**src/rtl/seg_scan_driver_pkg.sv**
```systemverilog
// Shared definitions for the multiplexed 4-digit seven-segment driver.
// Holds the active-low segment patterns, in {g,f,e,d,c,b,a} order, and the digit-index type.
package seg_scan_driver_pkg;

  typedef logic [1:0] digit_idx_t;

  localparam digit_idx_t DIG_MIN_ONES  = 2'd0;
  localparam digit_idx_t DIG_MIN_TENS  = 2'd1;
  localparam digit_idx_t DIG_HOUR_ONES = 2'd2;
  localparam digit_idx_t DIG_HOUR_TENS = 2'd3;

  localparam logic [6:0] SEG_BLANK = 7'h7F;
  localparam logic [6:0] SEG_DASH  = 7'b0111111;

  localparam logic [6:0] SEG_0 = 7'b1000000;
  localparam logic [6:0] SEG_1 = 7'b1111001;
  localparam logic [6:0] SEG_2 = 7'b0100100;
  localparam logic [6:0] SEG_3 = 7'b0110000;
  localparam logic [6:0] SEG_4 = 7'b0011001;
  localparam logic [6:0] SEG_5 = 7'b0010010;
  localparam logic [6:0] SEG_6 = 7'b0000010;
  localparam logic [6:0] SEG_7 = 7'b1111000;
  localparam logic [6:0] SEG_8 = 7'b0000000;
  localparam logic [6:0] SEG_9 = 7'b0010000;

endpackage

```
**src/rtl/seg_scan_driver_bcd_to_seg.sv**
```systemverilog
// Combinational BCD to seven-segment decoder.
// Ports: bcd (4-bit digit in), seg (7-bit active-low {g,f,e,d,c,b,a} out).
// Non-BCD codes 10-15 decode to a dash.
module bcd_to_seg
  import seg_scan_driver_pkg::*;
(
  input  logic [3:0] bcd,
  output logic [6:0] seg
);

  always_comb begin
    seg = SEG_DASH;
    case (bcd)
      4'd0: seg = SEG_0;
      4'd1: seg = SEG_1;
      4'd2: seg = SEG_2;
      4'd3: seg = SEG_3;
      4'd4: seg = SEG_4;
      4'd5: seg = SEG_5;
      4'd6: seg = SEG_6;
      4'd7: seg = SEG_7;
      4'd8: seg = SEG_8;
      4'd9: seg = SEG_9;
      default: seg = SEG_DASH;
    endcase
  end

endmodule

```
**src/rtl/seg_scan_driver.sv**
```systemverilog
// Time-multiplexed driver for a 4-digit clock display (MM on the right, HH on the left).
// Ports:
//   clk, rst_n                    system clock, async active-low reset
//   min_first/min_second          BCD minute units/tens
//   hour_first/hour_second        BCD hour units/tens
//   mode_setcurrent               1 while minutes are being set (minute digits blink)
//   an                            active-low digit enables, an[0] = rightmost
//   seg                           active-low segments {g,f,e,d,c,b,a}
//   dp                            active-low colon, lit with the hour-units digit
// Each digit stays lit for SCAN_DIV clocks; blink phase toggles every BLINK_DIV full frames.
module seg_scan_driver
  import seg_scan_driver_pkg::*;
#(
  parameter int SCAN_DIV  = 100000,
  parameter int BLINK_DIV = 250
) (
  input  logic       clk,
  input  logic       rst_n,
  input  logic [3:0] min_first,
  input  logic [3:0] min_second,
  input  logic [3:0] hour_first,
  input  logic [3:0] hour_second,
  input  logic       mode_setcurrent,
  output logic [3:0] an,
  output logic [6:0] seg,
  output logic       dp
);

  localparam int PW = $clog2(SCAN_DIV);
  localparam int FW = (BLINK_DIV > 1) ? $clog2(BLINK_DIV) : 1;
  localparam logic [PW-1:0] PS_LAST = PW'(SCAN_DIV - 1);
  localparam logic [FW-1:0] FR_LAST = FW'(BLINK_DIV - 1);

  logic [PW-1:0] prescale;
  logic [FW-1:0] frame;
  digit_idx_t    idx;
  logic          blink_phase;
  logic          scan_tick;

  logic [3:0] digit_val;
  logic [6:0] seg_raw;
  logic       blank_min;
  logic       lead_zero;
  logic [3:0] an_next;
  logic [6:0] seg_next;
  logic       dp_next;

  assign scan_tick = (prescale == PS_LAST);

  always_ff @(posedge clk or negedge rst_n) begin
    if (!rst_n) begin
      prescale    <= '0;
      idx         <= DIG_MIN_ONES;
      frame       <= '0;
      blink_phase <= 1'b0;
    end else begin
      if (scan_tick) begin
        prescale <= '0;
        idx      <= idx + 2'd1;
        // A frame ends when the last digit hands back to digit 0.
        if (idx == DIG_HOUR_TENS) begin
          if (frame == FR_LAST) begin
            frame       <= '0;
            blink_phase <= ~blink_phase;
          end else begin
            frame <= frame + 1'b1;
          end
        end
      end else begin
        prescale <= prescale + 1'b1;
      end
    end
  end

  always_comb begin
    digit_val = min_first;
    case (idx)
      DIG_MIN_ONES:  digit_val = min_first;
      DIG_MIN_TENS:  digit_val = min_second;
      DIG_HOUR_ONES: digit_val = hour_first;
      DIG_HOUR_TENS: digit_val = hour_second;
      default:       digit_val = min_first;
    endcase
  end

  bcd_to_seg u_bcd_to_seg (
    .bcd (digit_val),
    .seg (seg_raw)
  );

  // Minute digits (index 0/1) go dark entirely during the off half of the blink.
  // Hour-tens zero blanks segments only; its enable still follows the scan.
  always_comb begin
    blank_min = mode_setcurrent && blink_phase && !idx[1];
    lead_zero = (idx == DIG_HOUR_TENS) && (hour_second == 4'd0);
    an_next   = blank_min ? 4'hF : ~(4'b0001 << idx);
    seg_next  = (blank_min || lead_zero) ? SEG_BLANK : seg_raw;
    dp_next   = (idx != DIG_HOUR_ONES);
  end

  always_ff @(posedge clk or negedge rst_n) begin
    if (!rst_n) begin
      an  <= 4'hF;
      seg <= SEG_BLANK;
      dp  <= 1'b1;
    end else begin
      an  <= an_next;
      seg <= seg_next;
      dp  <= dp_next;
    end
  end

endmodule

```
**config.mk**
```make
export PLATFORM = ihp-sg13g2
export DESIGN_NAME = seg_scan_driver
export DESIGN_NICKNAME = d
export VERILOG_FILES = /design/src/rtl/seg_scan_driver_pkg.sv /design/src/rtl/seg_scan_driver_bcd_to_seg.sv /design/src/rtl/seg_scan_driver.sv
export SDC_FILE = /design/constraint.sdc
export NUM_CORES = 1
export LEC_CHECK = 0
export BUFFER_PORTS_ARGS = -buffer_cell sg13g2_buf_2
export CAP_MARGIN = 5
export CORE_MARGIN = 20
export CORE_UTILIZATION = 61
export CTS_CLUSTER_SIZE = 7
export DETAILED_ROUTE_END_ITERATION = 10
export GPL_TIMING_DRIVEN = 0
export HOLD_SLACK_MARGIN = 0.12
export PLACE_DENSITY = 0.87
export SKIP_LAST_GASP = 1
export SLEW_MARGIN = 15
export SYNTH_ARGS = -nofsm -noshare
export SYNTH_HDL_FRONTEND = slang
export SYNTH_SLANG_ARGS = --single-unit
```
**constraint.sdc**
```tcl
create_clock -name clk -period 1.9 [get_ports clk]
set_input_delay 0.285 -clock clk [delete_from_list [all_inputs] [get_ports clk]]
set_output_delay 0.285 -clock clk [all_outputs]
set_load 0.005 [all_outputs]
```
==> summary.md, run 1 <==
| Metric | Value |
|---|---|
| Non-Filler Cell Area, Final | 4130 µm² |
| Setup slack after layout | 0.325 ns |
| P_int | about 1300 µW |
| Final setup fails | 0 |
| Switching pwr | 208 µW |
| DRT antenna net count | 0 |
| Vias | 1,584 |
| # DRC | 0 |
| Port buffer count | 30 |
| Maximum root-to-sink buffer count | 2 |
| Fin nets | 277 |
| YS warnings | 1 |
| Metal2 wire length | 3280 µm |
| Max-fanout violation count | 0 |
| Postcts setup bufs | 0 |
| Metal3 wire len | 2750 µm |
| GRT Total Usage | under 10% |
| Ports | 31 |
| Post-synth top cells | dfrbpq_1, inv_1, nand2_1 |
| Die Span X | 117 µm |
| Pwr Density | roughly 370 nW/µm² |
| RSZ-0062 raised after global routing | false |
| Max Cap Violations | 0 |
| Top Metal Used | Metal5 |
| Vias in the first global route | 1,530 |
| Initial antenna violation count | 0 |
| Clk pwr share | between 20% and 30% |
| Place WS | between 0.3 and 0.4 ns |
| Synth Net Count | approximately 220 |
| Area Overhead vs Synth | 13.6% |
| Clock Skew | 0.00289 ns |
| Slew HR | 84.7% |
| HP Class | in -> reg |
| Crit path max fanout | 8 |
| DR WL/cell | 24.2 µm |
| Register bit count reported by yosys | 39 |
| Final wirelength | a little over 6000 µm |
| First-pass GRT wire length | 9850 µm |
| DRT Pass-1 Iters | 4 |
| Prevailing post-synth register cell | dfrbpq_1 |
| Sequential share of power | 72.9% |
| Peak supply drop | 2710 µV |
| Worst-margin pin slew | 0.383 ns |
| Die Ht | between 100 and 150 µm |
| Post-CTS Hold Buffers | 0 |
| Final Hold Fails | 0 |
| H-tree depth | 3 |
| Register area share after synthesis | around 53% |
| Sw Ratio | 13.7% |
| Share of layout cells above drive strength 1 | 18.3% |
| Post-CTS Resized | 0 |
| Cell taking the most area after synthesis | dfrbpq_1 |
| Fin crit period | 1.58 ns |
| Initial core utilization | 65.9% |
| Fillers | around 230 |
| Core Rows | 19 |
| CTS root buf | buf_4 |
| Comb power frac | under 10% |
| # clock sinks | 39 |
| Setup_tns | 0 ns |
| Layout Utilization | 74.9% |
| Largest net degree at the start of global routing | 9 |
| Hold_ws | 0.286 ns |
| CP arrival | 1.67 ns |
| CP Class | reg -> reg |
| Synthesized instance count | 205 |
| Core Region | around 5500 µm² |
| Share of the synthesized area in the top cell type | 52.6% |
| Total die area | 13,700 µm² |
| Metal4 wire length | 180 µm |
| Status | finished, final reports clean |
| WP data required | 1.99 ns |
| Diode count | 0 |
| Routability cong. | approximately 0.58 |
| Max Fclk | between 600 and 700 MHz |
| Placed inst area | 3990 µm² |
| Tcrit/Tclk final | 82.9% |
| Tap cells | 0 |
| Register clock-pin slew on the reported worst setup and hold paths | 0.04 ns |
| Global route overflow | 0 |
| Drt via density | ~6.2 |
| Fin. max-slew vios | 0 |
| Avg Inst Size Synth | 17.7 µm² |
| Endpoint class of the critical path | register |
| CTS tree | done |
| Number of DRC markers in iteration 0 | 89 |
| Area contributors post-synth | dfrbpq_1, xnor2_1, mux4_1 |
| Num CTS Buffers | 9 |
| Mapped Area | 3630 µm² |
| Yosys cell types | 31 |
| Clk Latency, worst-skew pair | 0.22 ns |
| Startpoint Class | register |
| P_leak | 0.113 µW |
| Most frequent cell after synthesis | dfrbpq_1 |
| Dpl hpwl | roughly 4600 µm |
## metrics by stage
stage	total power, µW	std cells
floorplan	1140	205
global placement	1180	235
detailed placement	1180	247
CTS	1530	257
global route	1560	257
finish	1520	257
## critical path, stage by stage, from the launching register on
cell and delay, ns:
dfrbpq_1 0.24, buf_8 0.10, buf_1 0.22, mux4_1 0.32, buf_1 0.15, inv_1 0.08, nand2_2 0.12, o21ai_1 0.13
a221oi_1 0.09
## power by group through the flow
stage,logic [µW],registers [µW],clock network (µW)
floorplan,22.7,1120,0
global placement,56.7,1120,0
detailed placement,63.5,1120,0
CTS,65.4,1110,358
global route,71.5,1110,385
finish,64.8,1110,346
## registers in the layout (all words and copies together), names as in the netlist
name / flops
frame: 8
seg: 7
an: 4
idx: 2
blink_phase: 1
prescale: 17
## layer usage
layer / vias to the layer above / track usage [%]
Metal5: - / 0
Metal4: 2 / 0
Metal3: 38 / 10.6
Metal2: 704 / 16.1
Metal1: 840 / -
## placed cells by master (no fill, tap or decap), drive strengths merged
master | netlist | final
inv | 25 | 26
nand3 | 7 | 7
mux4 | 4 | 4
a221oi | 2 | 2
or2 | 2 | 2
a22oi | 2 | 2
and2 | 2 | 2
dfrbpq | 39 | 39
or3 | 1 | 1
nor4 | 6 | 6
nor2 | 17 | 17
nand4 | 10 | 10
nor3 | 3 | 3
nand2b | 5 | 5
or4 | 1 | 1
a21oi | 12 | 12
nor2b | 5 | 5
nand3b | 1 | 1
mux2 | 1 | 1
and4 | 2 | 2
a21o | 2 | 2
o21ai | 13 | 13
xor2 | 8 | 8
xnor2 | 11 | 11
nand2 | 19 | 19
buf | 5 | 56
## logic make-up (layout without fill, tap and decap cells)
kind of cell | count (synthesis) | in the layout | share of synthesized area (%)
flip-flops | 39 | 39 | 52.6
AO/OA/AOI/OAI | 31 | 31 | 8.34
multiplexers | 5 | 5 | 4.69
XOR/XNOR | 19 | 19 | 7.59
AND/OR/NAND/NOR | 81 | 81 | 20.7
buffers and inverters | 30 | 82 | 6.09
## layout make-up
class	instances	area, µm²	area share [%]
clock inverters	1	5.44	0.132
flip-flops and latches	39	1910	46.3
clock buffers	9	131	3.16
repair buffers	42	359	8.70
inverters	25	136	3.30
plain buffers	5	85.3	2.07
multi-input cells	136	1500	36.4
## worst paths after layout
kind,startpoint,endpoint,slack [ns],cells after the start
worst max-delay path,idx[1]$_DFFE_PN0P_,seg[3]$_DFF_PN1_,0.32,8
worst min-delay path,mode_setcurrent,an[0]$_DFF_PN1_,0.29,3
worst max register to register,idx[1]$_DFFE_PN0P_,seg[3]$_DFF_PN1_,0.32,8
worst min register to register,prescale[3]$_DFF_PN0_,prescale[3]$_DFF_PN0_,0.29,1
max in group asynchronous,rst_n,prescale[0]$_DFF_PN0_,1.09,4
min in group asynchronous,rst_n,frame[4]$_DFFE_PN0P_,0.49,3
No activity file was read; power rests on OpenSTA's default activity.
==> run 2: changes to the inputs <==
CORE_UTILIZATION = 57   (was 61)
PLACE_DENSITY = 0.81   (was 0.87)
clock period = 1.5 ns   (was 1.9 ns; I/O delays follow)
==> run 2 against run 1 <==
Utilization is 5.9 points lower. Sequential share of layout area is 0.20 points lower. Clock-buffer cell count stayed put. Worst setup slack worse by 0.24 ns. Critical path type unchanged.
==> summary.md, run 2 (synthesis gave the netlist of run 1 again) <==
| Metric | Value |
|---|---|
| Pwr Total | about 1900 µW |
| P_leak | ~0.14 µW |
| Fin crit period | 1.42 ns |
| GRT Total Usage | about 5.7% |
| Largest net degree at the start of global routing | 9 |
| Most frequent cells in the layout | dfrbpq_1, buf_2, inv_1 |
| Vias | 1,541 |
| Vias in the first global route | 1,492 |
| Final wirelength | 5760 µm |
| Peak supply drop | 2250 µV |
| First-pass GRT wire length | 8960 µm |
| DRT Pass-1 Iters | 4 |
| Max reg flops | 17 |
| Worst-margin pin slew | 0.337 ns |
| # DRC | 0 |
| # clock sinks | 39 |
| Fin nets | 278 |
| DRT antenna net count | 0 |
| Die Span X | 120 µm |
| CP arrival | 1.51 ns |
| Endpoint class of the critical path | register |
| CTS tree | done |
| Maximum root-to-sink buffer count | 2 |
| Tap cells | 0 |
| Ports | 31 |
| Clk Latency, worst-skew pair | 0.22 ns |
| Max Fclk | a little over 700 MHz |
| Placed inst area | roughly 4000 µm² |
| Drt via density | 5.97 |
| DR WL/cell | 22.3 µm |
| Pwr Density | 464 nW/µm² |
| Port buffer count | 30 |
| Setup_tns | 0 ns |
| Initial antenna violation count | 0 |
| WP data required | 1.59 ns |
| Top Registers | prescale: 17 flops, frame: 8 flops, seg: 7 flops |
| Final setup fails | 0 |
| Core Rows | 20 |
| Tcrit/Tclk final | 94.6% |
| Diode count | 0 |
| Routability cong. | 0.488 |
| Final Hold Fails | 0 |
| Die Ht | around 120 µm |
| Num CTS Buffers | 9 |
| Area Overhead vs Synth | 14.3% |
| Status | finished, final reports clean |
| Core Region | approximately 6000 µm² |
| Non-Filler Cell Area, Final | roughly 4200 µm² |
| H-tree depth | 3 |
| Commonest non-fill, non-tap cell in the layout | dfrbpq_1 |
| Dpl hpwl | between 4000 and 5000 µm |
| Fin. max-slew vios | 0 |
| Total die area | 14,400 µm² |
| Fillers | roughly 280 |
| Crit path max fanout | 8 |
| Post-Layout Cell Count | 258 |
| Max Cap Violations | 0 |
| Clock Skew | about 0.0049 ns |
| Global route overflow | 0 |
| Top reg by flops | prescale |
| Initial core utilization | 60.3% |
| Placed cell count | 246 |
| CP Class | reg -> reg |
| Max-fanout violation count | 0 |
| HP Class | in -> reg |
| Number of DRC markers in iteration 0 | 51 |
| Register clock-pin slew on the reported worst setup and hold paths | 0.04 ns |
| Startpoint Class | register |
| Share of layout cells above drive strength 1 | between 20% and 30% |
| CTS root buf | buf_4 |
| Slew HR | 86.6% |
==> run 2: cell count changes in the layout (fill, tap and decap cells not counted) <==
cell | before | now
buf_1 | 14 | 13
buf_2 | 30 | 32
dfrbpq_1 | 39 | 37
dfrbpq_2 | 0 | 2
nor4_1 | 4 | 3
nor4_2 | 2 | 3
==> run 2: final cells by class <==
class                      count  area, µm²  share of cell area, %
inverter                      25        136                   3.28
sequential                    39       1910                   46.1
clock buffer                   9        131                   3.14
multi-input combinational    136       1510                   36.4
timing repair buffer          43        370                   8.91
buffer                         5       85.3                   2.05
clock inverter                 1       5.44                  0.131
==> run 2: what timing repair did <==
action,in CTS,in global routing
endpoints found under the setup margin,2,4
setup buffers,0,2
resized for setup,1,4
hold endpoints to repair,0,0
hold buffers,0,0
pin swaps,0,1
==> run 2: stage by stage <==
stage                     util [%]  setup slack [ns]  hold WS, ns
final                         69.0            0.0816        0.245
after global routing          69.0          -0.00733        0.228
after CTS                     68.5            0.0136        0.231
after detailed placement      66.2         -0.000321        0.287
after global placement        64.8             0.276        0.282
after floorplan                  -             0.401        0.268
==> run 2: path summary, 6_finish.rpt <==
path / start / end / slack (ns) / cells after the start
max reg2reg: idx[1]$_DFFE_PN0P_ / seg[0]$_DFF_PN1_ / 0.08 / 8
min reg2reg: prescale[0]$_DFF_PN0_ / prescale[0]$_DFF_PN0_ / 0.29 / 1
min in group asynchronous: rst_n / prescale[16]$_DFF_PN0_ / 0.36 / 2
max in group asynchronous: rst_n / frame[1]$_DFFE_PN0P_ / 0.82 / 3
max: idx[1]$_DFFE_PN0P_ / seg[0]$_DFF_PN1_ / 0.08 / 8
min: mode_setcurrent / an[0]$_DFF_PN1_ / 0.24 / 3
==> run 2: power breakdown <==
part | internal, µW | total [µW] | switching, µW
logic | 36.5 | 78.2 | 41.6
registers | 1400 | 1400 | 1.65
clock network | 222 | 446 | 224
==> run 2: critical path: stages (launching register included) <==
cell	delay [ns]
dfrbpq_1	0.23
buf_8	0.10
buf_2	0.15
mux4_1	0.28
buf_1	0.15
inv_1	0.08
nand2_2	0.11
a21o_1	0.13
a21oi_1	0.07
==> run 2: metal layers <==
metal / global-route usage [%] / share of wire (%) / wire length (µm) / vias up
Metal5: 0 / 0.052 / 3 / -
Metal4: 0 / 2.0 / 115 / 2
Metal3: 9.05 / 44 / 2560 / 26
Metal2: 14.5 / 53 / 3080 / 672
Metal1: - / - / - / 841
==> run 3: changes to the inputs <==
--- a/config.mk
+++ b/config.mk
@@ -6,12 +6,13 @@
 export NUM_CORES = 1
 export LEC_CHECK = 0
+export ABC_AREA = 1
 export BUFFER_PORTS_ARGS = -buffer_cell sg13g2_buf_2
 export CAP_MARGIN = 5
 export CORE_MARGIN = 20
-export CORE_UTILIZATION = 57
+export CORE_UTILIZATION = 56
 export CTS_CLUSTER_SIZE = 7
 export DETAILED_ROUTE_END_ITERATION = 10
 export GPL_TIMING_DRIVEN = 0
-export HOLD_SLACK_MARGIN = 0.12
+export HOLD_SLACK_MARGIN = 0.08
 export PLACE_DENSITY = 0.81
 export SKIP_LAST_GASP = 1
==> constraint.sdc (replaced) <==
create_clock -name clk -period 1.5 [get_ports clk]
set_input_delay 0.075 -clock clk [delete_from_list [all_inputs] [get_ports clk]]
set_output_delay 0.075 -clock clk [all_outputs]
set_load 0.005 [all_outputs]
==> run 3 against run 2 <==
Fmax decreased by 0.49%. Clock power decreased by 2%. Critical path depth unchanged. Clock-buffer cell count unchanged. Register-to-register slack about the same. Clock skew decreased by 0.0038 ns. Final cell count increased by 1.6%. Hold slack got worse by 0.12 ns. Combinational power decreased by 12%. Utilization increased by 0.79 points. Largest power group unchanged.
==> summary.md, run 3 <==
| Metric | Value |
|---|---|
| Top Registers | prescale: 17 flops, frame: 8 flops, seg: 7 flops |
| Register area share after synthesis | 56.9% |
| Max Fclk | 702 MHz |
| Tcrit/Tclk final | a little over nine tenths |
| DR WL/cell | 21.0 µm |
| Core Region | 5550 µm² |
| Share of the synthesized area in the top cell type | 56.9% |
| Startpoint Class | register |
| Area Overhead vs Synth | 15.2% |
| CTS root buf | buf_4 |
| Setup_tns | 0 ns |
| HP Class | in -> reg |
| Placed cell count | 245 |
| Worst-margin pin slew | 0.227 ns |
| Max-fanout violation count | 0 |
| Vias in the first global route | between 1,000 and 1,500 |
| Share of layout cells above drive strength 1 | between 10% and 20% |
| Global route overflow | 0 |
| Prevailing post-synth register cell | dfrbpq_1 |
| H-tree depth | 3 |
| Fin crit period | 1.43 ns |
| Peak supply drop | 4080 µV |
| R2r endpoint | prescale[14]$_DFF_PN0_ |
| Metal3 GRT Util | 9.95% |
| Multi-input logic area | between 1000 and 1500 µm² |
| Largest net degree at the start of global routing | 9 |
| Final wirelength | ~5500 µm |
| DRT antenna net count | 0 |
| Pwr Total | between 1500 and 2000 µW |
| Final setup fails | 0 |
| # clock sinks | 39 |
| Synthesized instance count | 209 |
| Initial core utilization | between 60 and 70% |
| Clk Latency, worst-skew pair | 0.22 ns |
| Crit path max fanout | 3 |
| WP data required | ~1.6 ns |
| Yosys cell types | 24 |
| Routability cong. | around 0.57 |
| GRT busiest layer | Metal2 |
| Initial antenna violation count | 0 |
| Status | finished, final reports clean |
| R2R setup slack | 0.07 ns |
| Metal2 GRT Util | 13.8% |
| Grt Metal4 use | 0% |
| Drt via density | between 5 and 6 |
| R2R depth | 8 |
| Die Ht | 117 µm |
| GRT Total Usage | 5.82% |
| YS warnings | 1 |
| Endpoint class of the critical path | register |
| Number of DRC markers in iteration 0 | 75 |
| Max reg flops | 17 |
| Diode count | 0 |
| Core Rows | 19 |
| Ports | 31 |
| Cell taking the most area after synthesis | dfrbpq_1 |
| Tap cells | 0 |
| Top reg by flops | prescale |
| Most frequent cell after synthesis | inv_1 |
| Register area | around 1900 µm² |
| Post-CTS Hold Buffers | 0 |
| CP arrival | 1.51 ns |
| Synth Net Count | 228 |
| Register bit count reported by yosys | 39 |
| Maximum root-to-sink buffer count | 2 |
| Num CTS Buffers | 9 |
| Slew HR | 90.9% |
| Mapped Area | 3360 µm² |
| Register clock-pin slew on the reported worst setup and hold paths | ~0.040 ns |
| Final Hold Fails | 0 |
| Fin nets | 282 |
| Die Span X | 117 µm |
| Dpl hpwl | 4150 µm |
| Commonest non-fill, non-tap cell in the layout | inv_1 |
| Worst Setup EP | prescale[14]$_DFF_PN0_ |
| Pwr Density | 493 nW/µm² |
| Clock Skew | 0.00111 ns |
| Critical path launch point | prescale[0]$_DFF_PN0_ |
| Vias | 1,478 |
| Max Cap Violations | 0 |
| CTS tree | done |
| # DRC | 0 |
| Port buffer count | 30 |
| Avg Inst Size Synth | 16.1 µm² |
| Post-synth top cells | inv_1, dfrbpq_1, nor2_1 |
| Layout Utilization | 69.8% |
| R2R Path Start | prescale[0]$_DFF_PN0_ |
| DRT Pass-1 Iters | 4 |
| Total die area | 13,800 µm² |
| Fillers | 266 |
| First-pass GRT wire length | 8730 µm |
| Fin. max-slew vios | 0 |
| P_leak | 0.124 µW |
| Post-Layout Cell Count | 262 |
| CP Class | reg -> reg |
| Area contributors post-synth | dfrbpq_1, inv_1, nor2_1 |
| Most frequent cells in the layout | inv_1, dfrbpq_1, buf_2 |
-- run 3: changes by cell type in the layout (fill, tap and decap cells not counted), moves of 4 or more --
| cell | delta |
|---|---|
| inv_1 | +14 |
| nor2_1 | +9 |
| nor3_1 | +9 |
| o21ai_1 | -9 |
| nand4_1 | -6 |
| xor2_1 | -6 |
| and3_1 | +4 |
| mux4_1 | -4 |
| nand2b_1 | -4 |
-- run 3: what timing repair did --
action,4_1_cts,5_1_grt
pin swaps,2,6
resized for setup,1,3
endpoints found under the setup margin,5,4
setup buffers,3,4
-- run 3: metrics by stage --
stage               hold slack (ns)  area (µm²)  setup WS, ns
floorplan                     0.172        3360        0.0696
global placement              0.268        3630        -0.152
detailed placement            0.270        3680        -0.176
CTS                           0.116        3840        0.0599
global route                  0.119        3870       -0.0299
finish                        0.120        3870        0.0746
-- run 3: power by group --
group / total, µW / switching (µW) / internal [µW]
registers: 1400 / 2.06 / 1400
clock network: 439 / 217 / 221
logic: 68.7 / 37.1 / 31.6
total: 1910 / 256 / 1650
-- run 3: cell type report --
class | count | area share [%]
Sequential cell | 39 | 49.4
Buffer | 1 | 0.187
Clock buffer | 9 | 3.37
Inverter | 40 | 5.67
Clock inverter | 1 | 0.141
Timing Repair Buffer | 43 | 9.47
Multi-Input combinational cell | 129 | 31.7
-- run 3: metal layers --
layer,wire length [µm],part of all wire [%]
Metal3,2600,47
Metal4,87,1.6
Metal5,0,0
Metal2,2820,51
-- run 3: cell families (layout without fill, tap and decap cells) --
family	after synthesis	after routing	share of synthesized area, %
AOI/OAI and AO/OA	22	22	6.31
xor gates and xnor gates	10	10	4.32
buffers and inverters	41	94	6.70
DFF	39	39	56.9
and+or+nand+nor	97	97	25.8
-- run 3: how the worst min path moves through the flow --
stage | from | end | slack, ns | cells after the start
5_1_grt | mode_setcurrent | an[0]$_DFF_PN1_ | 0.12 | 4
6_report | mode_setcurrent | an[0]$_DFF_PN1_ | 0.12 | 4
2_1_floorplan | rst_n | an[0]$_DFF_PN1_ | 0.17 | 0
4_1_cts | mode_setcurrent | an[0]$_DFF_PN1_ | 0.12 | 4
3_5_place_dp | prescale[1]$_DFF_PN0_ | prescale[1]$_DFF_PN0_ | 0.27 | 1
3_3_place_gp | prescale[1]$_DFF_PN0_ | prescale[1]$_DFF_PN0_ | 0.27 | 1
-- run 3: critical path: stages, from the launching register on --
cell and delay (ns):
dfrbpq_2 0.20, nand2_2 0.07, nor3_2 0.10, nand4_1 0.18, nor3_2 0.16, nand4_1 0.19
buf_1 0.14, o21ai_1 0.10, nor2b_1 0.14
